$ cat config.mk
export PLATFORM = asap7
export DESIGN_NAME = light_override_port
export DESIGN_NICKNAME = d
export VERILOG_FILES = /design/src/rtl/light_override_port_pkg.sv /design/src/rtl/dbg_sync_edge.sv /design/src/rtl/light_override_port.sv
export SDC_FILE = /design/constraint.sdc
export NUM_CORES = 1
export LEC_CHECK = 0
export BUFFER_PORTS_ARGS = -buffer_cell BUFx4_ASAP7_75t_R
export CELL_PAD_IN_SITES_DETAIL_PLACEMENT = 1
export CELL_PAD_IN_SITES_GLOBAL_PLACEMENT = 1
export CORE_MARGIN = 3
export CORE_UTILIZATION = 25
export CORNER = TC
export CTS_BUF_LIST = BUFx16f_ASAP7_75t_R
export CTS_CLUSTER_SIZE = 40
export DETAILED_ROUTE_END_ITERATION = 7
export GPL_ROUTABILITY_DRIVEN = 0
export PLACE_DENSITY_LB_ADDON = 0.1
export SYNTH_ARGS = -nofsm -noshare
export SYNTH_HDL_FRONTEND = slang
export SYNTH_HIERARCHICAL = 1
export SYNTH_MINIMUM_KEEP_SIZE = 0
export SYNTH_SLANG_ARGS = --single-unit
$ cat constraint.sdc
# times in ps, capacitances in fF
create_clock -name I_clk -period 315 [get_ports I_clk]
set_clock_uncertainty 10 [all_clocks]
set_input_delay 15.75 -clock I_clk [delete_from_list [all_inputs] [get_ports I_clk]]
set_output_delay 15.75 -clock I_clk [all_outputs]
set_load 5 [all_outputs]
$ cat src/rtl/light_override_port_pkg.sv
// ---------------------------------------------------------------------------
// light_override_port_pkg
// Shared light-path definitions: default brightness width, debug frame
// length, bit-counter width, the debug FSM state encoding and a saturating
// increment helper used by the frame bit counter.
// ---------------------------------------------------------------------------
package light_override_port_pkg;

  localparam int LIGHT_W_DEF = 15;
  localparam int FRAME_LEN   = 16;
  localparam int CNT_W       = 5;

  typedef enum logic [1:0] {
    ST_IDLE  = 2'd0,
    ST_SHIFT = 2'd1,
    ST_DONE  = 2'd2
  } state_e;

  // Counter sticks at all-ones so oversized frames can never wrap back to 16.
  function automatic logic [CNT_W-1:0] sat_inc(input logic [CNT_W-1:0] v);
    return (v == '1) ? v : v + 1'b1;
  endfunction

endpackage

$ cat src/rtl/dbg_sync_edge.sv
// ---------------------------------------------------------------------------
// dbg_sync_edge
// Multi-flop synchronizer for one asynchronous debug line plus rising and
// falling edge detection on the synchronized level.
//   clk_i    : system clock
//   rst_ni   : synchronous active-low reset
//   async_i  : asynchronous input line
//   rise_o   : one-cycle pulse on a synchronized 0->1 transition
//   fall_o   : one-cycle pulse on a synchronized 1->0 transition
// Edges are suppressed until the chain has been refilled with real samples
// after reset, so a line that is already away from its idle level when reset
// releases is not mistaken for a fresh transition.
// ---------------------------------------------------------------------------
module dbg_sync_edge
  import light_override_port_pkg::*;
#(
  parameter int   STAGES   = 2,
  parameter logic IDLE_VAL = 1'b0
) (
  input  logic clk_i,
  input  logic rst_ni,
  input  logic async_i,
  output logic rise_o,
  output logic fall_o
);

  logic [STAGES-1:0] sync_q;
  logic              prev_q;
  logic [STAGES:0]   vld_q;
  logic              level;
  logic              valid;

  // Synchronizer chain, previous-level register and post-reset settle tracker.
  always_ff @(posedge clk_i) begin
    if (!rst_ni) begin
      sync_q <= {STAGES{IDLE_VAL}};
      prev_q <= IDLE_VAL;
      vld_q  <= '0;
    end else begin
      sync_q <= (sync_q << 1) | STAGES'(async_i);
      prev_q <= level;
      vld_q  <= {vld_q[STAGES-1:0], 1'b1};
    end
  end

  assign level  = sync_q[STAGES-1];
  assign valid  = vld_q[STAGES];
  assign rise_o = valid & level & ~prev_q;
  assign fall_o = valid & ~level & prev_q;

endmodule

$ cat src/rtl/light_override_port.sv
// ---------------------------------------------------------------------------
// light_override_port
// Debug override port sitting between the gray generator and the PWM driver.
// A host shifts a 16-bit frame in over an asynchronous serial link
// ({enable, value[14:0]}); a complete frame becomes pending and is applied at
// the next frame_start pulse. During every frame the current
// {override_active, light_temp} word is shifted back out on sdo.
//   I_clk, I_rst_n        : system clock, synchronous active-low reset
//   I_dbg_sclk/csn/sdi    : asynchronous debug serial inputs
//   O_dbg_sdo             : serial readback, MSB first
//   I_light_temp          : brightness word from the gray generator
//   I_frame_start         : override apply point
//   O_light_temp          : registered brightness word to the PWM driver
//   O_override_active     : override currently applied
//   O_cmd_err             : one-cycle pulse on a frame of the wrong length
// ---------------------------------------------------------------------------
module light_override_port
  import light_override_port_pkg::*;
#(
  parameter int LIGHT_W     = LIGHT_W_DEF,
  parameter int SYNC_STAGES = 2
) (
  input  logic               I_clk,
  input  logic               I_rst_n,
  input  logic               I_dbg_sclk,
  input  logic               I_dbg_csn,
  input  logic               I_dbg_sdi,
  output logic               O_dbg_sdo,
  input  logic [LIGHT_W-1:0] I_light_temp,
  input  logic               I_frame_start,
  output logic [LIGHT_W-1:0] O_light_temp,
  output logic               O_override_active,
  output logic               O_cmd_err
);

  state_e                 state_q, state_d;
  logic [CNT_W-1:0]       cnt_q, cnt_d;
  logic [FRAME_LEN-1:0]   shift_q, shift_d;
  logic [FRAME_LEN-1:0]   shadow_q, shadow_d;
  logic                   pending_q, pending_d;
  logic                   pend_en_q, pend_en_d;
  logic [LIGHT_W-1:0]     pend_val_q, pend_val_d;
  logic                   ovr_en_q, ovr_en_d;
  logic [LIGHT_W-1:0]     ovr_val_q, ovr_val_d;
  logic [LIGHT_W-1:0]     light_q, light_d;
  logic                   err_q, err_d;
  logic [SYNC_STAGES-1:0] sdi_sync_q;
  logic                   sdi_s;
  logic                   sclk_rise, sclk_fall;
  logic                   csn_rise, csn_fall;
  logic                   commit;

  dbg_sync_edge #(.STAGES(SYNC_STAGES), .IDLE_VAL(1'b0)) u_sclk_sync (
    .clk_i   (I_clk),
    .rst_ni  (I_rst_n),
    .async_i (I_dbg_sclk),
    .rise_o  (sclk_rise),
    .fall_o  (sclk_fall)
  );

  dbg_sync_edge #(.STAGES(SYNC_STAGES), .IDLE_VAL(1'b1)) u_csn_sync (
    .clk_i   (I_clk),
    .rst_ni  (I_rst_n),
    .async_i (I_dbg_csn),
    .rise_o  (csn_rise),
    .fall_o  (csn_fall)
  );

  // sdi needs only a level; same depth as sclk keeps data aligned to its edge.
  always_ff @(posedge I_clk) begin
    if (!I_rst_n) begin
      sdi_sync_q <= '0;
    end else begin
      sdi_sync_q <= (sdi_sync_q << 1) | SYNC_STAGES'(I_dbg_sdi);
    end
  end

  assign sdi_s = sdi_sync_q[SYNC_STAGES-1];

  // Frame FSM, pending buffer and override/apply logic.
  always_comb begin
    state_d    = state_q;
    cnt_d      = cnt_q;
    shift_d    = shift_q;
    shadow_d   = shadow_q;
    pending_d  = pending_q;
    pend_en_d  = pend_en_q;
    pend_val_d = pend_val_q;
    ovr_en_d   = ovr_en_q;
    ovr_val_d  = ovr_val_q;
    err_d      = 1'b0;
    commit     = 1'b0;

    case (state_q)
      ST_IDLE: begin
        if (csn_fall) begin
          state_d  = ST_SHIFT;
          cnt_d    = '0;
          shift_d  = '0;
          shadow_d = FRAME_LEN'({ovr_en_q, I_light_temp});
        end
      end
      ST_SHIFT: begin
        if (sclk_rise) begin
          shift_d = {shift_q[FRAME_LEN-2:0], sdi_s};
          cnt_d   = sat_inc(cnt_q);
        end
        if (sclk_fall) begin
          shadow_d = shadow_q << 1;
        end
        if (csn_rise) begin
          state_d = ST_DONE;
        end
      end
      ST_DONE: begin
        state_d = ST_IDLE;
        if (cnt_q == CNT_W'(FRAME_LEN)) begin
          commit = 1'b1;
        end else begin
          err_d = 1'b1;
        end
      end
      default: state_d = ST_IDLE;
    endcase

    // Apply uses the old pending contents, so a same-cycle commit waits a frame.
    if (I_frame_start && pending_q) begin
      ovr_en_d  = pend_en_q;
      ovr_val_d = pend_val_q;
      pending_d = 1'b0;
    end
    if (commit) begin
      pending_d  = 1'b1;
      pend_en_d  = shift_q[FRAME_LEN-1];
      pend_val_d = shift_q[LIGHT_W-1:0];
    end

    light_d = ovr_en_d ? ovr_val_d : I_light_temp;
  end

  // State registers.
  always_ff @(posedge I_clk) begin
    if (!I_rst_n) begin
      state_q    <= ST_IDLE;
      cnt_q      <= '0;
      shift_q    <= '0;
      shadow_q   <= '0;
      pending_q  <= 1'b0;
      pend_en_q  <= 1'b0;
      pend_val_q <= '0;
      ovr_en_q   <= 1'b0;
      ovr_val_q  <= '0;
      light_q    <= '0;
      err_q      <= 1'b0;
    end else begin
      state_q    <= state_d;
      cnt_q      <= cnt_d;
      shift_q    <= shift_d;
      shadow_q   <= shadow_d;
      pending_q  <= pending_d;
      pend_en_q  <= pend_en_d;
      pend_val_q <= pend_val_d;
      ovr_en_q   <= ovr_en_d;
      ovr_val_q  <= ovr_val_d;
      light_q    <= light_d;
      err_q      <= err_d;
    end
  end

  assign O_dbg_sdo         = (state_q == ST_SHIFT) & shadow_q[FRAME_LEN-1];
  assign O_light_temp      = light_q;
  assign O_override_active = ovr_en_q;
  assign O_cmd_err         = err_q;

endmodule

### After elaboration in Yosys (flattened, before gate mapping)

Index checks and enable logic that the tools add are counted.

* reductions and logical operators: 9
* mux-type cells: 23
* add/sub/neg operators: 1
* bitwise gates (word level): 16
* eq/ne operators: 9

Operator list (number)
* 16-bit 2-to-1 mux: 4
* 16-bit case mux with 2 select lines: 2
* 15-bit 2-to-1 mux: 2
* 5-bit 2-to-1 mux: 3
* 5-bit equality test (second input constant): 2
* 2-bit != test (second input constant): 5
* 5-bit case mux with 2 select lines: 1
* 1-bit bitwise AND: 9
* 1-bit 2-to-1 mux: 8
* 2-bit by 1-bit OR with 2-bit output: 3
* 3-bit AND reduction: 2
* 5-bit by 1-bit adder with 5-bit output (second input constant): 1
* 2-bit 2-to-1 mux: 2
* 1-bit inverter: 4
* 2-bit case mux with 2 select lines: 1
* 2-bit AND reduction: 2
* 4-bit AND reduction: 1
* 2-bit nonzero test: 2
* 2-bit by 1-bit equality test with 1-bit output (second input constant): 1
* 2-bit equality test (second input constant): 1
* 2-bit zero test: 1
* 1-bit logical AND: 1

* logic and storage cells: 78
* register bits: 102
* input bits: 21
* output and inout port bits: 18

### Longest topological paths before layout

Gate-level depths: netlist (run 1).

* depth after elaboration: 5
* gate-level depth with buffers: 7
* depth with buffers taken out: 6

### By module

The synthesis (run 1) kept the hierarchy.

Modules (own cells, without submodules)
* light_override_port: instances 1, area each 61.950 um^2, cells an instance 490, sequential area each 26.244 um^2
* dbg_sync_edge: instances 2, area each 2.668 um^2, cells an instance 19, sequential area each 1.750 um^2

### Least setup slack after synthesis (run 1)

Ideal clock, no wire load.

* path type: register -> register
* start point: register ovr_en_q, in the netlist O_override_active
* end point: register light_q[10], in the netlist O_light_temp[10]
* setup time: 17.9 ps
* buffers on the path: 1
* arrival time: 214.9 ps
* period minus slack after synthesis: 242.9 ps
* required time: 287.1 ps
* stages on the path, launching flop included: 6
* path slack: 72.1 ps
* path through: DFFHQNx1 INVx1 AO21x1 BUFx2 AND4x1 OA21x2

* cells in the longest elaborated chain, start to end: 2

RTL lines
* start: declaration: line light_override_port.sv:43 `logic ovr_en_q, ovr_en_d;`
* start signal: assignment: line light_override_port.sv:163 `ovr_en_q <= ovr_en_d;`
* 1-bit 2-to-1 mux: line light_override_port.sv:127 `if (I_frame_start && pending_q) begin`
* 15-bit 2-to-1 mux: line light_override_port.sv:138 `light_d = ovr_en_d ? ovr_val_d : I_light_temp;`
* end signal: assignment: line light_override_port.sv:165 `light_q <= light_d;`
* end: declaration: line light_override_port.sv:45 `logic [LIGHT_W-1:0] light_q, light_d;`

No other way between the ends.
A chain may end at the register's enable or synchronous reset.

### Worst setup path in the final report (run 1)

* start point: register state_q[1]
* end point: output port O_dbg_sdo

* cells in the longest elaborated chain, start to end: 2

RTL lines
* start: declaration: line light_override_port.sv:36 `state_e state_q, state_d;`
* start signal: assignment: line light_override_port.sv:156 `state_q <= state_d;`
* 2-bit by 1-bit equality test with 1-bit output: line light_override_port.sv:170 `assign O_dbg_sdo = (state_q == ST_SHIFT) & shadow_q[FRAME_LEN-1];`
* 1-bit bitwise AND: line light_override_port.sv:170
* end: declaration: line light_override_port.sv:28 `output logic O_dbg_sdo,`

No other way between the ends.

==> results.toml, run 1 <==
[run_status]
status = "completed"

[floorplan]
die_y_um = 22.4
fp.dieArea_um2 = 502
io-pin-count = 39
fp.coreArea_um2 = 261
fp-row-count = 59
initial_utilization_pct = 25.8
die_w_um = 22.4

[placement]
io_buffers = 38
place_inst = 654
dp_hpwl_um = 1060

[route]
drt-pass1-iter-count = 3
wl_um = 1510
ant_nets = 0
via_count = 4409
wl_m2_um = 733
dr_wl_m4_um = 62
wl_per_cell_um = 2.23
vias_per_cell = 6.50
drtIter0Drc = 53
route.detailed.drc = 0
m3_length_um = 662

[setup_path]
slowest_stage = "DFFHQNx1"
worst_setup_path_end_kind = "output port"
regToRegEndpoint = "shadow_q[15]"
cp-start-kind = "flip-flop"
rrSetupSlack_ps = 32
ff2ff_path_depth = 4
path_max_fanout = 25
slowest_delay_ps = 83
crit_type = "flip-flop to output port"
r2r-start = "state_q[0]"
critical_path.cell_chain = "BUFx3 -> AND3x1 -> BUFx4"
crit_arrival_ps = 261
required_ps = 289

[clock_network]
clkSlewWorstSetupHoldPaths_ps = 16
cts_root_buf = "BUFx16f"
ctsHoldBuffers = 9
clkSinkCount = 102
cts_tree = "done"
cts_max_level = 3
cts_resized = 0
clkLatencyLatePin_ps = 50
clk_path_buf_depth = 2
cts_setup_buffers = 0
cts-buffers-inserted = 9

[grt]
grt_pass1_vias = 4203
grt_max_degree = 48
grt_pass1_wl_um = 2350
grt_overflow = 0
track_usage_pct = 3.62

[logic_synthesis]
avgSynthCellArea_um2 = 0.127
netlist_area_um2 = 67.3
netlist_instances = 528
yosysWarnings = 34
yosysMostFrequentCell = "DFFHQNx1"
ys_seq_area_share_pct = 44.2
syn_nets = 549
synthArstFlopShare_pct = 0
synth.area.top_cells = "DFFHQNx1 44%, AO21x1 6.5%, INVx1 5.5%, OA211x2 5.4%, OA21x2 5.2%"
synthFlopType = "DFFHQNx1"
synth_top_area_share_pct = 44.2
ys_types = 34
yosys-top-cells-count = "102 x DFFHQNx1, 85 x INVx1, 50 x AO21x1"
synth_top_cell_by_area = "DFFHQNx1"
synth_seq_cells = 102

[pwr]
netSwitchingPower_uw = 192
clkPwrFrac_pct = 47.0
switching_share_pct = 23.1
powerDensity_nw_per_um2 = 10900
finalPower_uw = 835
p_comb_share_pct = 6.0
intPower_uw = 642
leakagePower_uw = 0.0729
seqPwrFrac_pct = 47.1
peakVddDrop_uv = 3820

[sta]
slew_headroom_pct = 56.3
grt_setup_unrepaired = "no"
min_period_ps = 287
fmax_mhz = 3490
setup_viol = 0
final_max_slew_viol_count = 0
hold_violations = 0
totalNegativeSetupSlack_ps = 0
period_share_pct = 91.1
worst_slew_pin_slew_ps = 140

[layout]
diodes = 0
fin_cells = 678
area_growth_pct = 13.8
drive_gt1_share_pct = 30.5
nNetsFinal = 577

[run]
cap_violations = 0

[worst_hold_path]
hp-class = "input port to flip-flop"
hold_depth = 3
min_to = "O_light_temp[2]"
hp-start = "I_light_temp[2]"
==> layout by cell type, fill, tap and decap left out, types with 3 or more instances in the layout <==
cell      count
DFFHQNx1    102
INVx1        85
AO21x1       50
AND3x1       38
BUFx4        38
OA21x2       34
OA211x2      31
AND4x1       19
AOI21x1      19
NAND2x1      18
OR4x1        17
OR3x1        16
OAI21x1      16
AND2x2       13
BUFx3        11
BUFx16f      10
BUFx2         9
NOR2x1        5
INVx2         4
AND3x2        4
INVx5         3
==> layer usage <==
metal	track usage [%]	up-vias	part of all wire [%]
M7	0	-	0
M6	0	0	0
M5	1.30	0	3.5
M4	0.801	35	4.1
M3	6.47	122	44
M2	9.07	2409	48
M1	-	1843	-
==> state kept, by name (all words and copies together) (netlist names), 2 cells and up <==
signal and cells:
u_csn_sync/vld_q 3, cnt_q 5, ovr_val_q 15, u_csn_sync/sync_q 2, state_q 2, O_light_temp 15, u_sclk_sync/vld_q 3, shift_q 16
u_sclk_sync/sync_q 2, sdi_sync_q 2, pend_val_q 15, shadow_q 16
==> cell families (layout without fill, tap and decap cells) <==
kind of cell	Yosys count	after routing	share of synthesized area [%]
AO/OA/AOI/OAI	156	156	24.9
AND/OR/NAND/NOR	138	138	19.6
buffers and inverters	132	164	11.4
flip-flops	102	102	44.2
==> per-stage QoR <==
| step | cell area [um^2] | setup WS (ps) | util, % | hold WS (ps) |
|---|---|---|---|---|
| global placement | 72.2 | 40.7 | 27.7 | 33.4 |
| detailed placement | 72.2 | 36.7 | 27.7 | 34.0 |
| floorplan | 67.3 | 72.1 | - | -4.86 |
| CTS | 76.6 | 26.4 | 29.4 | 0.914 |
| finish | 76.6 | 28.1 | 29.4 | 2.07 |
| global route | 76.6 | 14.0 | 29.4 | 1.68 |
==> area by class of cell <==
type / instances / area [um^2]
Fill cell: 1372 / 184
Multi-Input combinational cell: 294 / 29.9
Sequential cell: 102 / 29.7
Timing Repair Buffer: 60 / 5.79
Inverter: 89 / 3.99
Tap cell: 118 / 3.44
Clock buffer: 10 / 3.21
Clock inverter: 5 / 0.496
==> worst max path at each step <==
stage | start | end | slack [ps]
after global routing | state_q[0] | shadow_q[15] | 14
after detailed placement | state_q[0] | shadow_q[15] | 37
final | state_q[1] | O_dbg_sdo | 28
after global placement | state_q[0] | shadow_q[15] | 41
after floorplan | O_override_active | O_light_temp[10] | 72
after CTS | state_q[1] | O_dbg_sdo | 26
==> power by group through the flow <==
stage | Combinational (uW) | Clock, uW | Sequential [uW]
floorplan | 32.6 | 0 | 403
global placement | 49.4 | 0 | 404
detailed placement | 49.4 | 0 | 404
CTS | 51.3 | 399 | 393
global route | 53.2 | 410 | 392
finish | 50.0 | 392 | 393
==> critical path: cells and delay by family (launching register included) <==
kind | cells | cell delay, ps
buf+inv | 2 | 84
flops | 1 | 83
simple gates | 1 | 36
Note: power is estimated with default switching activity, not from simulation.
==> inputs of run 2 (changes only) <==
Settings changed: CORE_UTILIZATION 25 to 48.
==> run 2 against run 1 <==
Sequential power is essentially flat; global-route usage increased by 1.5 points; combinational power is 2% lower; cell area fell by 0.76%; total power is 6.5% higher; via count increased by 1.2%; clock power up 14%; count of clock-buffer cells in the layout is 3 higher; non-clock buffer count fell by 5; register-to-register slack worse by 5 ps; sequential cell count stayed put; critical endpoint is now shadow_q[15].
==> results.toml, run 2 (synthesis gave the netlist of run 1 again) <==
[sta]
whs_ps = 4.67
grt_setup_unrepaired = "no"
totalNegativeSetupSlack_ps = 0
final_max_slew_viol_count = 0
slew_headroom_pct = 58.5
fmax_mhz = 3470
worst_slew_pin_slew_ps = 133
setup_viol = 0
min_period_ps = 288
period_share_pct = 91.4
fin_ws_ps = 27.1
hold_violations = 0

[worst_hold_path]
min_to = "O_light_temp[3]"
hold_depth = 3
hp-start = "I_light_temp[3]"
hp-class = "input port to flip-flop"

[clock_network]
cts_resized = 0
cts_setup_buffers = 0
clk_path_buf_depth = 2
clkLatencyLatePin_ps = 49
ctsHoldBuffers = 8
cts_root_buf = "BUFx16f"
cts_tree = "done"
cts-buffers-inserted = 9
clkSlewWorstSetupHoldPaths_ps = 13
cts_max_level = 3
clkSinkCount = 102

[route]
wl_um = 1350
drt-pass1-iter-count = 4
m3_length_um = 665
vias_per_cell = 6.98
wl_per_cell_um = 2.11
dr_wl_m4_um = 77
wl_m2_um = 582
via_count = 4464
drtIter0Drc = 134
route.detailed.drc = 0
ant_nets = 0

[setup_path]
critical_path.cell_chain = "AND3x2 -> NAND3x1 -> OA31x2 -> AND2x2 -> OA21x2"
worst_setup_path_end_kind = "flip-flop"
required_ps = 341
crit_type = "flip-flop to flip-flop"
crit_arrival_ps = 313
cp-start-kind = "flip-flop"
r2r-start = "u_csn_sync/sync_q[1]"
slowest_stage = "OA31x2"
slowest_delay_ps = 84
ff2ff_path_depth = 5
path_max_fanout = 31
regToRegEndpoint = "shadow_q[15]"
rrSetupSlack_ps = 27

[placement]
dp_hpwl_um = 927
dpl_worst_slack_ps = 23.0
dpl-instance-area_um2 = 71.0
io_buffers = 38

[layout]
final_cell_mix = "102 x DFFHQNx1, 85 x INVx1, 50 x AO21x1"
drive_gt1_share_pct = 30.0
diodes = 0
area_growth_pct = 12.9
nNetsFinal = 572
multi_input_area_um2 = 29.9
fin_area_um2 = 76.0
final_common_cell = "DFFHQNx1"
n_fill_cell = 925
seqCellArea_um2 = 29.7
top_regs = "shadow_q x16, shift_q x16"

[grt]
grt_pass1_vias = 4273
grt_pass1_wl_um = 2170
grt_overflow = 0
grt_max_degree = 59
track_usage_pct = 5.09

[pwr]
leakagePower_uw = 0.0737
finalPower_uw = 889
peakVddDrop_uv = 5170
powerDensity_nw_per_um2 = 11700

[floorplan]
initial_utilization_pct = 50.4
die_y_um = 17.8
fp.dieArea_um2 = 318
io-pin-count = 39
die_w_um = 17.8
fp.coreArea_um2 = 133
fp-row-count = 42

[run_status]
status = "completed"

[run]
cap_violations = 0
[run 2: report_power, final]
part           internal [uW]  switching, uW  total [uW]
registers                391           2.43         394
clock network            287            159         446
logic                   23.9           25.1        49.1
total                    702            187         889
[run 2: cell type report]
type                    instances  area share (%)
multi-input cells             294            39.4
inverters                      89            5.26
flip-flops and latches        102            39.1
well taps                      84            3.22
repair buffers                 55            7.21
clock inverters                 3           0.326
clock buffers                  13            5.49
[run 2: worst max-delay path by stage]
stage                     depth (start not counted)                 start               end  slack, ps
after floorplan                                   5     O_override_active  O_light_temp[10]         72
after global placement                            5  u_csn_sync/sync_q[1]      shadow_q[15]         29
after detailed placement                          5  u_csn_sync/sync_q[1]      shadow_q[15]         23
after CTS                                         5  u_csn_sync/sync_q[1]      shadow_q[15]         24
after global routing                              5  u_csn_sync/sync_q[1]      shadow_q[15]         18
final                                             5  u_csn_sync/sync_q[1]      shadow_q[15]         27
[run 2: per-stage QoR]
stage,std cells,utilization (%)
after floorplan,528,-
after global placement,616,53.2
final,640,56.9
after detailed placement,616,53.2
after global routing,640,56.9
after CTS,640,56.9
[run 2: per-layer routing]
metal  part of all wire, %  up-vias  global-route usage [%]
M7                       0        -                       0
M6                       0        0                       0
M5                     1.7        0                   0.971
M4                     5.7       28                    1.82
M3                      49      132                    10.1
M2                      43     2470                    11.7
M1                       -     1834                       -
[run 2: critical path, delay by kind of cell, from the launching register on]
kind             cells  cell delay, ps
AO/OA/AOI/OAI        2             105
AND/OR/NAND/NOR      3              95
flip-flops           1              62
==> inputs of run 3 (changes only) <==
Settings changed: ABC_AREA set to 1, CAP_MARGIN set to 10, CORE_UTILIZATION 48 to 49.
==> run 3 against run 2 <==
Maximum frequency decreased by 3.7%; clock power shrank 18%; critical endpoint is now O_dbg_sdo; worst hold slack lost 1.3 ps; non-clock buffer count down 1; synthesized cell count down 1.9%; sequential cell count did not move.
==> results.toml, run 3 <==
[logic_synthesis]
netlist_area_um2 = 69.8
synthArstFlopShare_pct = 0
ys_seq_area_share_pct = 42.6
netlist_instances = 518
synth_top_cell_by_area = "DFFHQNx1"
yosys-top-cells-count = "102 x DFFHQNx1, 61 x INVx1, 53 x NOR2x1"
synth_seq_cells = 102
yosysWarnings = 34
synthFlopType = "DFFHQNx1"
yosysMostFrequentCell = "DFFHQNx1"
synth_top_area_share_pct = 42.6
synth.area.top_cells = "DFFHQNx1 43%, OAI21x1 8.5%, NOR2x1 6.6%, AO21x1 6.0%, NOR2x2 5.6%"
ys_types = 24
avgSynthCellArea_um2 = 0.135
syn_nets = 539

[grt]
grt_overflow = 0
grt_pass1_vias = 3940
grt_max_degree = 60
track_usage_pct = 4.52
grt_pass1_wl_um = 1890

[layout]
top_regs = "shadow_q x16, shift_q x16"
nNetsFinal = 572
fin_area_um2 = 78.0
diodes = 0
final_common_cell = "DFFHQNx1"
fin_cells = 642
final_cell_mix = "101 x DFFHQNx1, 61 x INVx1, 53 x NOR2x1"
drive_gt1_share_pct = 35.3
area_growth_pct = 11.7

[sta]
period_share_pct = 94.9
totalNegativeSetupSlack_ps = 0
hold_violations = 0
final_max_slew_viol_count = 0
min_period_ps = 299
setup_viol = 0
slew_headroom_pct = 34.6
worst_slew_pin_slew_ps = 209
grt_setup_unrepaired = "no"
fmax_mhz = 3350

[placement]
dpl-instance-area_um2 = 73.9
dp_hpwl_um = 849
place_inst = 618
io_buffers = 38

[setup_path]
crit_arrival_ps = 273
crit_type = "flip-flop to output port"
cp-start-kind = "flip-flop"
r2r-start = "u_csn_sync/sync_q[1]"
required_ps = 289
path_max_fanout = 31
regToRegEndpoint = "shift_q[11]"
rrSetupSlack_ps = 41
worst_setup_path_end_kind = "output port"
ff2ff_path_depth = 8

[worst_hold_path]
hp-start = "I_light_temp[2]"
hp-class = "input port to flip-flop"
min_to = "O_light_temp[2]"
hold_depth = 4

[floorplan]
die_y_um = 17.9
fp.dieArea_um2 = 322
io-pin-count = 39
initial_utilization_pct = 50.6
fp.coreArea_um2 = 138
fp-row-count = 43
die_w_um = 17.9

[clock_network]
clkSinkCount = 102
clkSlewWorstSetupHoldPaths_ps = 13
cts_tree = "done"
cts-buffers-inserted = 9
clkLatencyLatePin_ps = 50
cts_max_level = 3
clk_path_buf_depth = 2
cts_root_buf = "BUFx16f"

[route]
wl_um = 1150
vias_per_cell = 6.20
wl_per_cell_um = 1.79
ant_nets = 0
drt-pass1-iter-count = 3
drtIter0Drc = 99
via_count = 3979
route.detailed.drc = 0

[pwr]
peakVddDrop_uv = 4490
finalPower_uw = 832
leakagePower_uw = 0.0753
powerDensity_nw_per_um2 = 10700

[run_status]
status = "completed"

[run]
cap_violations = 0
## run 3: final cells by class
| type | count | area (um^2) |
|---|---|---|
| Fill cell | 930 | 59.9 |
| Multi-Input combinational cell | 314 | 33.4 |
| Sequential cell | 102 | 29.8 |
| Timing Repair Buffer | 54 | 5.55 |
| Inverter | 70 | 3.30 |
| Clock buffer | 9 | 2.89 |
| Tap cell | 86 | 2.51 |
| Clock inverter | 7 | 0.598 |
## run 3: metal layers
layer,wire (um),part of all wire (%),GRT usage [%],up-vias
M7,0,0,0,-
M6,0,0,0,0
M5,38,3.3,1.78,0
M4,51,4.4,1.17,31
M3,565,49,8.82,96
M2,492,43,10.2,2161
M1,-,-,-,1691
## run 3: timing repair
item,4_1_cts,5_1_grt
setup buffers,0,3
hold endpoints to repair,3,0
resized for setup,0,1
setup endpoints to repair,0,1
hold buffers,5,0
## run 3: kinds of logic after synthesis
family / count (synthesis) / synth area share, %
flip-flops: 102 / 42.6
buffers and inverters: 102 / 9.56
AND/OR/NAND/NOR: 158 / 24.5
AO/OA/AOI/OAI: 156 / 23.3
## run 3: worst max path at each step
stage | startpoint | end | cells after the start
global placement | u_csn_sync/sync_q[1] | shift_q[14] | 8
global route | state_q[1] | O_dbg_sdo | 4
CTS | state_q[0] | O_dbg_sdo | 5
detailed placement | u_csn_sync/sync_q[1] | shift_q[11] | 8
finish | state_q[0] | O_dbg_sdo | 5
floorplan | u_csn_sync/sync_q[1] | shift_q[10] | 9
## run 3: report_power, final
| part | total (uW) | switching (uW) | internal [uW] |
|---|---|---|---|
| Clock | 366 | 158 | 207 |
| Combinational | 66.4 | 35.7 | 30.7 |
| Sequential | 400 | 5.27 | 395 |
## run 3: through the flow
step | setup slack [ps] | util (%) | hold slack (ps)
after global placement | 47.7 | 53.6 | 35.9
final | 16.1 | 56.6 | 3.40
after detailed placement | 41.8 | 53.6 | 36.6
after floorplan | 66.4 | - | -4.86
after global routing | 10.6 | 56.6 | 2.75
after CTS | 1.76 | 56.4 | 1.66
## run 3: worst max-delay path, stage by stage (launching register included)
cell      delay (ps)
DFFHQNx2          72
INVx3             20
NAND2x2           24
BUFx6f            35
NOR2x1            19
BUFx4             34
